File: src/rtl/imm_narrow_pkg.sv
// rtl/imm_narrow_pkg.sv - shared constants and skid state type for the immediate narrower
package imm_narrow_pkg;

    localparam int IMM_W  = 2;
    localparam int DATA_W = 8;

    // Two's-complement extremes of the narrowed immediate field.
    localparam logic [IMM_W-1:0] IMM_MIN = 2'b10;
    localparam logic [IMM_W-1:0] IMM_MAX = 2'b01;

    typedef enum logic [1:0] {
        EMPTY = 2'd0,
        ONE   = 2'd1,
        FULL  = 2'd2
    } skid_state_t;

endpackage

File: src/rtl/imm_range_check.sv
// rtl/imm_range_check.sv - combinational signed range check, clamp or wrap to OUT_W bits
//
// Ports:
//   data  in   IN_W   signed value to narrow
//   imm   out  OUT_W  narrowed signed immediate
//   ovf   out  1      data was outside the OUT_W signed range
module imm_range_check #(
    parameter int IN_W     = 8,
    parameter int OUT_W    = 2,
    parameter bit SATURATE = 1'b1
) (
    input  logic [IN_W-1:0]  data,
    output logic [OUT_W-1:0] imm,
    output logic             ovf
);

    localparam logic [OUT_W-1:0] MIN_V = {1'b1, {(OUT_W-1){1'b0}}};
    localparam logic [OUT_W-1:0] MAX_V = {1'b0, {(OUT_W-1){1'b1}}};

    logic [IN_W-OUT_W:0] upper;
    logic                fits;

    // The value fits when every bit from the MSB down to the narrowed sign
    // bit is a copy of the sign.
    assign upper = data[IN_W-1:OUT_W-1];
    assign fits  = (&upper) | ~(|upper);

    always_comb begin
        imm = data[OUT_W-1:0];
        ovf = 1'b0;
        if (!fits) begin
            ovf = 1'b1;
            if (SATURATE) begin
                imm = data[IN_W-1] ? MIN_V : MAX_V;
            end
        end
    end

endmodule

File: src/rtl/imm_narrow.sv
// rtl/imm_narrow.sv - 8-to-2-bit signed immediate narrower with skid buffer and overflow count
//
// Ports:
//   clk        in   1      system clock, rising edge
//   rst_n      in   1      asynchronous active-low reset
//   in_valid   in   1      producer has a value
//   in_ready   out  1      block can accept (registered)
//   in_data    in   IN_W   signed value to narrow
//   out_valid  out  1      narrowed item available
//   out_ready  in   1      consumer accepts
//   out_imm    out  OUT_W  narrowed signed immediate
//   out_ovf    out  1      item was out of range
//   clr_count  in   1      synchronous clear of ovf_count
//   ovf_count  out  CNT_W  saturating count of accepted overflowing items
module imm_narrow
    import imm_narrow_pkg::*;
#(
    parameter int IN_W     = DATA_W,
    parameter int OUT_W    = IMM_W,
    parameter bit SATURATE = 1'b1,
    parameter int CNT_W    = 8
) (
    input  logic             clk,
    input  logic             rst_n,
    input  logic             in_valid,
    output logic             in_ready,
    input  logic [IN_W-1:0]  in_data,
    output logic             out_valid,
    input  logic             out_ready,
    output logic [OUT_W-1:0] out_imm,
    output logic             out_ovf,
    input  logic             clr_count,
    output logic [CNT_W-1:0] ovf_count
);

    localparam logic [CNT_W-1:0] CNT_MAX = '1;
    localparam logic [CNT_W-1:0] CNT_ONE = {{(CNT_W-1){1'b0}}, 1'b1};

    logic [OUT_W-1:0] chk_imm;
    logic             chk_ovf;

    imm_range_check #(
        .IN_W     (IN_W),
        .OUT_W    (OUT_W),
        .SATURATE (SATURATE)
    ) u_range_check (
        .data (in_data),
        .imm  (chk_imm),
        .ovf  (chk_ovf)
    );

    skid_state_t      state, state_next;
    logic [OUT_W-1:0] main_imm, skid_imm;
    logic             main_ovf, skid_ovf;
    logic             accept;
    logic             load_main_in, load_main_skid, load_skid;

    assign accept    = in_valid & in_ready;
    assign out_valid = (state != EMPTY);
    assign out_imm   = main_imm;
    assign out_ovf   = main_ovf;

    always_comb begin
        state_next     = state;
        load_main_in   = 1'b0;
        load_main_skid = 1'b0;
        load_skid      = 1'b0;
        case (state)
            EMPTY: begin
                if (accept) begin
                    state_next   = ONE;
                    load_main_in = 1'b1;
                end
            end
            ONE: begin
                if (accept && out_ready) begin
                    load_main_in = 1'b1;
                end else if (accept) begin
                    // Consumer stalled: park the new item behind the head.
                    state_next = FULL;
                    load_skid  = 1'b1;
                end else if (out_ready) begin
                    state_next = EMPTY;
                end
            end
            FULL: begin
                if (out_ready) begin
                    state_next     = ONE;
                    load_main_skid = 1'b1;
                end
            end
            default: state_next = EMPTY;
        endcase
    end

    always_ff @(posedge clk or negedge rst_n) begin
        if (!rst_n) begin
            state    <= EMPTY;
            in_ready <= 1'b1;
            main_imm <= '0;
            main_ovf <= 1'b0;
            skid_imm <= '0;
            skid_ovf <= 1'b0;
        end else begin
            state    <= state_next;
            // Registered ready: look ahead at the next state so a full buffer
            // is never offered another item.
            in_ready <= (state_next != FULL);
            if (load_main_in) begin
                main_imm <= chk_imm;
                main_ovf <= chk_ovf;
            end else if (load_main_skid) begin
                main_imm <= skid_imm;
                main_ovf <= skid_ovf;
            end
            if (load_skid) begin
                skid_imm <= chk_imm;
                skid_ovf <= chk_ovf;
            end
        end
    end

    // Clear takes priority, but an overflow accepted in the same cycle still counts.
    always_ff @(posedge clk or negedge rst_n) begin
        if (!rst_n) begin
            ovf_count <= '0;
        end else if (clr_count) begin
            ovf_count <= (accept && chk_ovf) ? CNT_ONE : '0;
        end else if (accept && chk_ovf && (ovf_count != CNT_MAX)) begin
            ovf_count <= ovf_count + CNT_ONE;
        end
    end

endmodule
File: config.mk
export PLATFORM = asap7
export DESIGN_NAME = imm_narrow
export DESIGN_NICKNAME = d
export VERILOG_FILES = /design/src/rtl/imm_narrow_pkg.sv /design/src/rtl/imm_range_check.sv /design/src/rtl/imm_narrow.sv
export SDC_FILE = /design/constraint.sdc
export NUM_CORES = 1
export LEC_CHECK = 0
export BUFFER_PORTS_ARGS = -buffer_cell BUFx2_ASAP7_75t_R
export CORE_UTILIZATION = 35
export CORNER = TC
export CTS_CLUSTER_DIAMETER = 25
export DETAILED_ROUTE_END_ITERATION = 7
export GPL_TIMING_DRIVEN = 0
export SLEW_MARGIN = 30
export SYNTH_ARGS = -nofsm -noshare
export SYNTH_HDL_FRONTEND = slang
export SYNTH_SLANG_ARGS = --single-unit
export TNS_END_PERCENT = 20
File: constraint.sdc
# times in ps, capacitances in fF
create_clock -name clk -period 310 [get_ports clk]
set_input_delay 31 -clock clk [delete_from_list [all_inputs] [get_ports clk]]
set_output_delay 31 -clock clk [all_outputs]
set_load 1 [all_outputs]
==> results of run 1 <==
what timing repair did:
item                                   CTS  global route
hold buffers                             2             0
endpoints found under the hold margin   18             0
setup buffers                            0             0
synth_stat cells (2+ instances only):
| master | number | area [µm²] |
|---|---|---|
| OA31x2 | 3 | 0.656 |
| AOI21x1 | 4 | 0.467 |
| AO32x1 | 3 | 0.350 |
| DFFASRHQNx1 | 17 | 6.44 |
| AND4x1 | 2 | 0.204 |
| OR4x1 | 6 | 0.612 |
| AO21x1 | 6 | 0.525 |
| OR3x1 | 5 | 0.437 |
| NAND2x1 | 5 | 0.437 |
| AND3x1 | 3 | 0.262 |
| INVx1 | 19 | 0.831 |
| OR2x2 | 3 | 0.262 |
| NOR2x1 | 7 | 0.612 |
| NOR3x1 | 8 | 1.28 |
| OA21x2 | 3 | 0.306 |
| OR5x1 | 2 | 0.233 |
| BUFx2 | 2 | 0.146 |
| OAI21x1 | 3 | 0.350 |
registers in the layout, summed over array words and instances (netlist names):
register	flops
ovf_count	8
out_imm	2
skid_imm	2
state	2
in_ready	1
out_ovf	1
skid_ovf	1
final timing paths:
kind | start | cells past startpoint | endpoint | slack, ps
setup reg to reg | ovf_count[0] | 4 | ovf_count[2] | 33
max in group asynchronous | rst_n | 2 | in_ready | 259
setup / recovery | ovf_count[0] | 4 | ovf_count[2] | 33
min in group clk | clr_count | 2 | ovf_count[7] | 4
hold / removal | rst_n | 2 | ovf_count[4] | 3
hold reg to reg | out_ovf | 1 | out_ovf | 58
worst max-delay path: stages, from the launching register on:
cell and delay, ps:
DFFASRHQNx1 84, OR5x1 67, NOR3x1 52, NOR3x1 39
OAI21x1 20
layout make-up:
cell class | instances | area [µm²] | share of cell area
Buffer | 3 | 0.233 | 0.0117
Inverter | 19 | 0.831 | 0.0415
Multi-Input combinational cell | 71 | 8.03 | 0.402
Sequential cell | 17 | 6.44 | 0.322
Tie cell | 17 | 0.744 | 0.0372
Tap cell | 48 | 1.40 | 0.0700
Timing Repair Buffer | 26 | 1.90 | 0.0948
Clock buffer | 4 | 0.423 | 0.0211
through the flow:
stage	total power [mW]	utilization	setup WS [ps]	hold WS (ps)	cells
after global placement	0.161	0.452	34.9	44.0	199
after floorplan	0.140	-	48.0	4.33	127
after CTS	0.207	0.465	34.2	3.48	205
final	0.206	0.465	32.9	2.99	205
after detailed placement	0.162	0.452	32.1	44.5	199
after global routing	0.214	0.465	24.1	4.36	205
cells in the final DEF (no fill, tap or decap), types with 2 or more instances in the layout:
master / synthesis / routed
OR3x1: 5 / 5
AND4x1: 2 / 2
OA21x2: 3 / 3
OR2x2: 3 / 3
OR4x1: 6 / 6
NOR3x1: 8 / 8
BUFx2: 2 / 31
OA31x2: 3 / 3
TIEHIx1: 1 / 17
AO32x1: 3 / 3
DFFASRHQNx1: 17 / 17
OAI21x1: 3 / 3
AO21x1: 6 / 6
OR5x1: 2 / 2
AND3x1: 3 / 3
NAND2x1: 5 / 5
INVx1: 19 / 19
AOI21x1: 4 / 4
NOR2x1: 7 / 7
per-layer routing:
metal / vias to the layer above / routed length, µm / track usage
M7: - / 0 / 0
M6: 0 / 0 / 0
M5: 0 / 16 / 0.0255
M4: 18 / 23 / 0.0167
M3: 55 / 159 / 0.109
M2: 664 / 112 / 0.111
M1: 465 / - / -
power groups by stage:
| stage | Clock, mW | Combinational [mW] | Sequential [mW] |
|---|---|---|---|
| after floorplan | 0 | 0.0516 | 0.0887 |
| after global placement | 0 | 0.0707 | 0.0905 |
| after detailed placement | 0 | 0.0719 | 0.0906 |
| after CTS | 0.0460 | 0.0725 | 0.0889 |
| after global routing | 0.0475 | 0.0763 | 0.0902 |
| final | 0.0451 | 0.0720 | 0.0889 |
kinds of logic after synthesis:
logic type / after synthesis
compound gates: 26
xor+xnor: 1
buf+inv: 22
flops: 17
other cells: 1
simple gates: 44
==> reports/metrics.yaml, run 1 <==
pwr:
  p_leak_nw: 13.1
  pwr-share-seq: 0.432
  ir_drop_mv: 2.09
  p_sw_mw: 0.0711
  p_int_mw: 0.135
  pwr-share-comb: 0.350
  p_clk_frac: 0.219
  power.density_mw_per_mm2: 10300
  switching_share: 0.345
grt:
  grt_max_degree: 18
  grt-ovfl-total: 0
  grt_pass1_wl_um: 535
  grt_pass1_vias: 1262
  grt_util_all_layers: 0.0539
layout:
  antenna_cells: 0
  syn2layout_area_growth_pct: 28.3
  nNetsFinal: 171
  final_layout_size_suffix_gt1_frac: 0.299
  n_fill_cell: 227
  fin_area_um2: 20.0
timing:
  skew_ps: 4.24
  drv_slew: 0
  finalHoldViolations: 0
  fin_crit_sh: 0.894
  setup_violations: 0
  setup_tns_ps: 0
  max_freq_mhz: 3610
  worst_slew_pin_slew_ps: 88.6
  maxSlewHeadroom: 0.723
  rsz0062_at_grt: "no"
  fin_crit_ps: 277
routing:
  vias_per_cell: 5.86
  drc_errors: 0
  vias: 1202
  final_antenna_net_count: 0
  firstDrtPassIters: 2
  avgRoutedWirePerCell_um: 1.52
  drt_iter0_markers: 7
  wl_um: 311
synth:
  synth_comb_area_leader: "simple AND/OR/NAND/NOR gates"
  postSynth.asyncResetShare: 1.00
  synth_compound_area_frac: 0.207
  syn_inst: 111
  yosys.area_share.simple: 0.298
  synth_top_flop_cell: "DFFASRHQNx1"
  synth_area_per_cell_um2: 0.140
  yosysWarningCount: 1
  ys_types: 28
  ys_seq_area_frac: 0.413
  synth_xor_xnor_area_share: 0.0103
  synth_area_um2: 15.6
  synth_seq_cells: 17
  synthAdderAreaFrac: 0
clock_tree:
  clock-sinks: 17
  clk_pin_slew_ps: 32
  htreeDepth: 1
  root_buffer: "BUFx2"
  cts_tree: "done"
  clock_latency_ps: 46
  clk_path_buf_depth: 2
  cts_buffers: 3
  cts-resized-gates: 0
die:
  boundaryPins: 26
  die_w_um: 8.67
  start_util: 0.362
  row_count: 24
  dieArea_um2: 75.2
  core_area_um2: 43.0
  die_y_um: 8.67
setup_path:
  critPathMaxFanout: 9
  critPathKind: "flip-flop to flip-flop"
  end_kind: "flip-flop"
  required_ps: 340
  arrival_ps: 307
  start_kind: "flip-flop"
placed_design:
  port_buffers: 24
  globalplace.congestion: 0.496
  placed_cell_area_um2: 19.4
  dpl.hpwl_um: 243
status:
  status: "completed"
run:
  maxCapViolCount: 0
worst_hold_path:
  min_path_type: "input pin to async pin"
Note: power is estimated with default switching activity, not from simulation.
==> inputs of run 2 (changes only) <==
--- a/config.mk
+++ b/config.mk
@@ -14,5 +14,7 @@
 export SLEW_MARGIN = 30
 export SYNTH_ARGS = -nofsm -noshare
 export SYNTH_HDL_FRONTEND = slang
+export SYNTH_HIERARCHICAL = 1
+export SYNTH_MINIMUM_KEEP_SIZE = 0
 export SYNTH_SLANG_ARGS = --single-unit
 export TNS_END_PERCENT = 20
==> run 2 against run 1 <==
Net effect: non-clock buffer count grew 1; hold slack better by 0.38 ps; die area fell by 3.8%; design area is 4.7% lower; final cell count shrank 0.98%; maximum frequency rose by 13%; sequential share of layout area up 1.6 points; via count decreased by 0.42%; critical path depth did not move; largest power group unchanged; clock skew fell by 1.1 ps; critical endpoint unchanged; sequential power shrank 6.2%; setup slack gained 31 ps.
==> reports/metrics.yaml, run 2 <==
status:
  status: "completed"
routing:
  vias: 1197  # -0.42%
  drt_iter0_markers: 35  # +28
  drc_errors: 0  # unchanged
  final_antenna_net_count: 0  # unchanged
  firstDrtPassIters: 2  # unchanged
  avgRoutedWirePerCell_um: 1.47  # -3.2%
  dr_wl_m4_um: 23  # unchanged
  m3_length_um: 139  # -13%
  wl_m2_um: 114  # +1.8%
  wl_um: 298  # -4.2%
  vias_per_cell: 5.90  # +0.57%
pwr:
  p_leak_nw: 12.9  # -1.1%
  power_mw: 0.197  # -4.6%
  pwr-share-comb: 0.408  # +0.058
  p_int_mw: 0.126  # -6.6%
  power.density_mw_per_mm2: 10300  # +0.15%
  pwr-share-seq: 0.424  # -0.008
  ir_drop_mv: 3.01  # +44%
  p_sw_mw: 0.0706  # -0.77%
  p_clk_frac: 0.168  # -0.051
  switching_share: 0.359  # +0.0138
clock_tree:
  cts_buffers: 3  # unchanged
  cts_tree: "done"
  root_buffer: "BUFx2"
  clock-sinks: 17  # unchanged
  clk_path_buf_depth: 2  # unchanged
  htreeDepth: 1  # unchanged
  clock_latency_ps: 44  # -2 ps
  cts-resized-gates: 0  # unchanged
  ctsHoldBuffers: 2  # unchanged
  cts_setup_buffers: 0  # unchanged
  clk_pin_slew_ps: 29  # -3 ps
timing:
  drv_slew: 0  # unchanged
  setup_violations: 0  # unchanged
  max_freq_mhz: 4060  # +13%
  finalHoldViolations: 0  # unchanged
  rsz0062_at_grt: "no"
  maxSlewHeadroom: 0.761  # +0.0378
  fin_crit_sh: 0.794  # -0.0998
  fin_crit_ps: 246  # -30.9 ps
  skew_ps: 3.17  # -1.07 ps
  worst_slew_pin_slew_ps: 76.5  # -12.1 ps
  setup_tns_ps: 0  # unchanged
  whs_ps: 3.37  # +0.385 ps
synth:
  ys_types: 26  # -7.1%
  yosysWarningCount: 33  # +32
  yosysTopAreaCell: "DFFASRHQNx1"
  syn_inst: 111  # unchanged
  synth_seq_cells: 17  # unchanged
  ys_top_cells_by_count: "17 x DFFASRHQNx1, 15 x INVx1, 8 x NOR2x1"
  yosys.area.top_type_share: 0.435  # +0.0211
  ys_seq_area_frac: 0.435  # +0.0211
  synth_most_common_cell: "DFFASRHQNx1"
  synth_area_per_cell_um2: 0.134  # -4.9%
  postSynth.asyncResetShare: 1.00  # unchanged
  synth_area_um2: 14.8  # -4.9%
  synth_area_leaders: "DFFASRHQNx1 43%, OR4x1 4.8%, NOR2x1 4.7%"
  synth_top_flop_cell: "DFFASRHQNx1"
die:
  start_util: 0.368  # +0.00635
  boundaryPins: 26  # unchanged
  die_y_um: 8.51  # -1.9%
  die_w_um: 8.51  # -1.9%
  core_area_um2: 40.2  # -6.5%
  dieArea_um2: 72.4  # -3.8%
  row_count: 23  # -4.2%
layout:
  final_layout_size_suffix_gt1_frac: 0.338  # +0.0382
  n_fill_cell: 242  # +6.6%
  antenna_cells: 0  # unchanged
  final_cell_mix: "32 x BUFx2, 17 x DFFASRHQNx1, 17 x TIEHIx1"
  fin_cells: 203  # -0.98%
  multiInputGateArea_um2: 7.19  # -11%
  post-route-util: 0.474  # +0.00878
  regArea_um2: 6.44  # unchanged
  syn2layout_area_growth_pct: 28.5
  final_common_cell: "BUFx2"
  nNetsFinal: 171  # unchanged
  largest_reg_flops: 8  # unchanged
  regMostFlops: "ovf_count"
setup_path:
  critPathKind: "flip-flop to flip-flop"
  required_ps: 353  # +13 ps
  arrival_ps: 289  # -18 ps
  start_kind: "flip-flop"
  critPathMaxFanout: 6  # -3
  end_kind: "flip-flop"
grt:
  grt-ovfl-total: 0  # unchanged
  grt_pass1_vias: 1226  # -2.9%
  grt_max_degree: 18  # unchanged
  grt_util_all_layers: 0.0556  # +0.00174
  grt_pass1_wl_um: 499  # -6.7%
placed_design:
  place_inst: 197  # -1.0%
  port_buffers: 24  # unchanged
  globalplace.congestion: 0.487  # -1.8%
  dpl.hpwl_um: 239  # -1.9%
worst_hold_path:
  min_path_type: "input pin to flip-flop"
run:
  maxCapViolCount: 0  # unchanged
[run 2: cell types whose count changed after synthesis, moves of 3 or more]
cell | previous run | this run
AO32x1 | 3 | 0
OA31x2 | 3 | 0
OA21x2 | 3 | 6
OR3x2 | 0 | 3
INVx2 | 0 | 3
AND3x1 | 3 | 7
INVx1 | 19 | 15
NOR3x1 | 8 | 1
[run 2: cell families after synthesis]
group / synth area share
AOI/OAI and AO/OA: 0.166
buffers and inverters: 0.0777
DFF: 0.435
other: 0.00295
and+or+nand+nor: 0.319
[run 2: area by class of cell]
cell class,instances,area share
clock buffer,4,0.0153
buffer,4,0.0168
inverter,18,0.0436
sequential,17,0.338
tie,17,0.0390
timing repair buffer,26,0.0995
tap,46,0.0704
multi-input combinational,71,0.377
[run 2: critical path, stage by stage (launching register included)]
cell and delay, ps:
DFFASRHQNx1 82, OR3x2 53, OR3x2 48, AO21x1 26
OA211x2 34
[run 2: through the flow]
stage	setup WS (ps)	area (µm²)
3_5_place_dp	32.9	18.6
4_1_cts	65.9	19.1
6_report	63.8	19.1
2_1_floorplan	69.9	15.5
3_3_place_gp	36.8	18.6
5_1_grt	61.1	19.1
[run 2: final timing paths]
kind                         startpoint  cells after the start  slack (ps)           end
max in group asynchronous         rst_n                      2         263      in_ready
min in group asynchronous         rst_n                      2           4  ovf_count[6]
hold reg to reg            ovf_count[7]                      1          67  ovf_count[7]
setup / recovery           ovf_count[4]                      4          64  ovf_count[2]
setup reg to reg           ovf_count[4]                      4          64  ovf_count[2]
hold / removal                out_ready                      2           3      state[1]
[run 2: layer usage]
layer | track usage | share of wire | vias to the layer above
M7 | 0 | 0 | -
M6 | 0 | 0 | 0
M5 | 0.0288 | 0.070 | 0
M4 | 0.0185 | 0.077 | 22
M3 | 0.109 | 0.47 | 69
M2 | 0.117 | 0.38 | 645
M1 | - | - | 461
[run 2: power by group through the flow]
stage	clock (mW)	sequential (mW)	combinational, mW
2_1_floorplan	0	0.0843	0.0578
3_3_place_gp	0	0.0851	0.0786
3_5_place_dp	0	0.0853	0.0803
4_1_cts	0.0341	0.0835	0.0810
5_1_grt	0.0356	0.0845	0.0852
6_report	0.0330	0.0834	0.0802
==> inputs of run 3 (changes only) <==
--- a/config.mk
+++ b/config.mk
@@ -5,6 +5,7 @@
 export SDC_FILE = /design/constraint.sdc
 export NUM_CORES = 1
 export LEC_CHECK = 0
+export ABC_AREA = 1
 export BUFFER_PORTS_ARGS = -buffer_cell BUFx2_ASAP7_75t_R
 export CORE_UTILIZATION = 35
 export CORNER = TC
==> constraint.sdc (replaced) <==
# times in ps, capacitances in fF
create_clock -name clk -period 249 [get_ports clk]
set_input_delay 24.9 -clock clk [delete_from_list [all_inputs] [get_ports clk]]
set_output_delay 24.9 -clock clk [all_outputs]
set_load 1 [all_outputs]
==> run 3 against run 2 <==
Net effect: sequential cell count unchanged; sequential share of layout area down 4.3 points; die area up 13%; combinational power up 19%; wire length down 1.3%; clock skew up 0.45 ps; clock-buffer cell count unchanged; global-route usage down 0.55 points; setup slack worse by 48 ps; critical path type unchanged; critical endpoint is now ovf_count[5]; largest power group unchanged.
==> reports/metrics.yaml, run 3 <==
grt:
  grt_pass1_wl_um: 513  # +2.8%
  grt_max_degree: 12  # -6
  grt_util_all_layers: 0.0501  # -0.00552
  grt_pass1_vias: 1252  # +2.1%
  grt-ovfl-total: 0  # unchanged
timing:
  rsz0062_at_grt: "no"
  skew_ps: 3.62  # +0.446 ps
  fin_crit_ps: 233  # -12.7 ps
  setup_violations: 0  # unchanged
  finalHoldViolations: 0  # unchanged
  worst_slew_pin_slew_ps: 62.4  # -14.1 ps
  max_freq_mhz: 4280  # +5.4%
  maxSlewHeadroom: 0.805  # +0.0440
  setup_tns_ps: 0  # unchanged
  drv_slew: 0  # unchanged
  fin_crit_sh: 0.938  # +0.143
setup_path:
  arrival_ps: 262  # -27 ps
  end_kind: "flip-flop"
  required_ps: 278  # -75 ps
  critPathMaxFanout: 7  # +1
  critPathKind: "flip-flop to flip-flop"
  start_kind: "flip-flop"
routing:
  final_antenna_net_count: 0  # unchanged
  vias: 1170  # -2.3%
  firstDrtPassIters: 2  # unchanged
  drc_errors: 0  # unchanged
  avgRoutedWirePerCell_um: 1.27  # -14%
  drt_iter0_markers: 1  # -97%
  vias_per_cell: 5.04  # -14%
  wl_um: 294  # -1.3%
die:
  start_util: 0.367  # -0.00104
  dieArea_um2: 81.5  # +13%
  core_area_um2: 47.0  # +17%
  die_y_um: 9.03  # +6.1%
  die_w_um: 9.03  # +6.1%
  row_count: 25  # +8.7%
  boundaryPins: 26  # unchanged
layout:
  final_cell_mix: "35 x BUFx2, 23 x NAND2x1, 21 x INVx1"
  final_common_cell: "BUFx2"
  antenna_cells: 0  # unchanged
  regMostFlops: "ovf_count"
  final_layout_size_suffix_gt1_frac: 0.341  # +0.00308
  syn2layout_area_growth_pct: 26.4
  largest_reg_flops: 8  # unchanged
  nNetsFinal: 196  # +15%
  fin_cells: 232  # +14%
synth:
  synth_top_flop_cell: "DFFASRHQNx1"
  ys_top_cells_by_count: "23 x NAND2x1, 21 x INVx1, 17 x DFFASRHQNx1, 16 x NOR2x1, 10 x AOI21x1"
  postSynth.asyncResetShare: 1.00  # unchanged
  syn_inst: 133  # +20%
  synth_most_common_cell: "NAND2x1"
  synth_comb_area_leader: "simple AND/OR/NAND/NOR gates"
  synth_area_per_cell_um2: 0.130  # -2.8%
  ys_types: 24  # -7.7%
  yosysWarningCount: 33  # unchanged
  synth_xor_xnor_area_share: 0.00928  # +0.00928
  synth_area_um2: 17.3  # +17%
  yosys.area.top_type_share: 0.373  # -0.0616
  synth_area_leaders: "DFFASRHQNx1 37%, NAND2x1 12%, NOR2x1 8.1%"
  ys_seq_area_frac: 0.373  # -0.0616
  synth_seq_cells: 17  # unchanged
  synth_compound_area_frac: 0.154  # -0.0117
  yosys.area_share.simple: 0.386  # +0.0671
  yosysTopAreaCell: "DFFASRHQNx1"
  synthAdderAreaFrac: 0  # unchanged
clock_tree:
  clk_path_buf_depth: 2  # unchanged
  clk_pin_slew_ps: 31  # about the same
  root_buffer: "BUFx2"
  ctsHoldBuffers: 5  # +3
  cts_setup_buffers: 0  # unchanged
  cts_buffers: 3  # unchanged
  clock_latency_ps: 45  # about the same
  cts_tree: "done"
  cts-resized-gates: 0  # unchanged
  htreeDepth: 1  # unchanged
  clock-sinks: 17  # unchanged
placed_design:
  port_buffers: 24  # unchanged
  dpl.hpwl_um: 246  # +3.0%
  globalplace.congestion: 0.503  # +3.3%
  place_inst: 223  # +13%
pwr:
  power.density_mw_per_mm2: 10900  # +5.2%
  ir_drop_mv: 2.20  # -27%
  p_leak_nw: 14.6  # +13%
worst_hold_path:
  min_path_type: "input pin to async pin"
run:
  maxCapViolCount: 0  # unchanged
status:
  status: "completed"
## run 3: routing by layer
metal  GRT usage  vias up  wire [µm]
M1             -      486          -
M3         0.108       41        152
M2        0.0971      629        104
M7             0        -          0
M6             0        0          0
M4        0.0214       14         24
M5        0.0164        0         12
## run 3: final timing paths
check | start | to | slack [ps] | depth (start not counted)
max in group asynchronous | rst_n | ovf_count[7] | 186 | 4
worst max-delay path | ovf_count[0] | ovf_count[5] | 16 | 6
min in group clk | out_ready | state[1] | 8 | 3
worst max register to register | ovf_count[0] | ovf_count[5] | 16 | 6
worst min register to register | ovf_count[0] | ovf_count[0] | 68 | 1
worst min-delay path | rst_n | out_ovf | 3 | 3
## run 3: metrics by stage
stage	hold WS [ps]	worst slack (ps)	area, µm²	utilization	power [mW]
global placement	37.6	6.51	21.2	0.451	0.196
finish	2.61	15.5	21.8	0.464	0.237
floorplan	-1.77	34.9	18.0	-	0.171
detailed placement	38.3	3.93	21.2	0.451	0.197
CTS	1.47	16.1	21.8	0.464	0.240
global route	1.63	4.77	21.8	0.464	0.247
## run 3: final cells by class
class / count / area, µm²
inverter: 25 / 1.15
tie: 17 / 0.744
timing repair buffer: 29 / 2.11
clock buffer: 4 / 0.292
sequential: 17 / 6.44
buffer: 2 / 0.146
fill: 260 / 25.2
tap: 50 / 1.46
multi-input combinational: 88 / 9.49
## run 3: critical path, cell delays in order (launching register included)
cell and delay, ps:
DFFASRHQNx1 82, NOR2x2 34, NAND2x2 31, INVx1 19
AOI21x1 20, AOI21x1 18, NOR2x2 12
## run 3: logic make-up after synthesis
family                    count (synthesis)
DFF                                      17
buffers and inverters                    27
xor gates and xnor gates                  1
and+or+nand+nor                          63
AOI/OAI and AO/OA                        24
other                                     1
## run 3: where the power goes
part	internal, mW	leakage, nW	total, mW	switching (mW)
clock network	0.0164	0.273	0.0420	0.0256
registers	0.0873	2.82	0.0999	0.0125
logic	0.0411	11.5	0.0952	0.0541
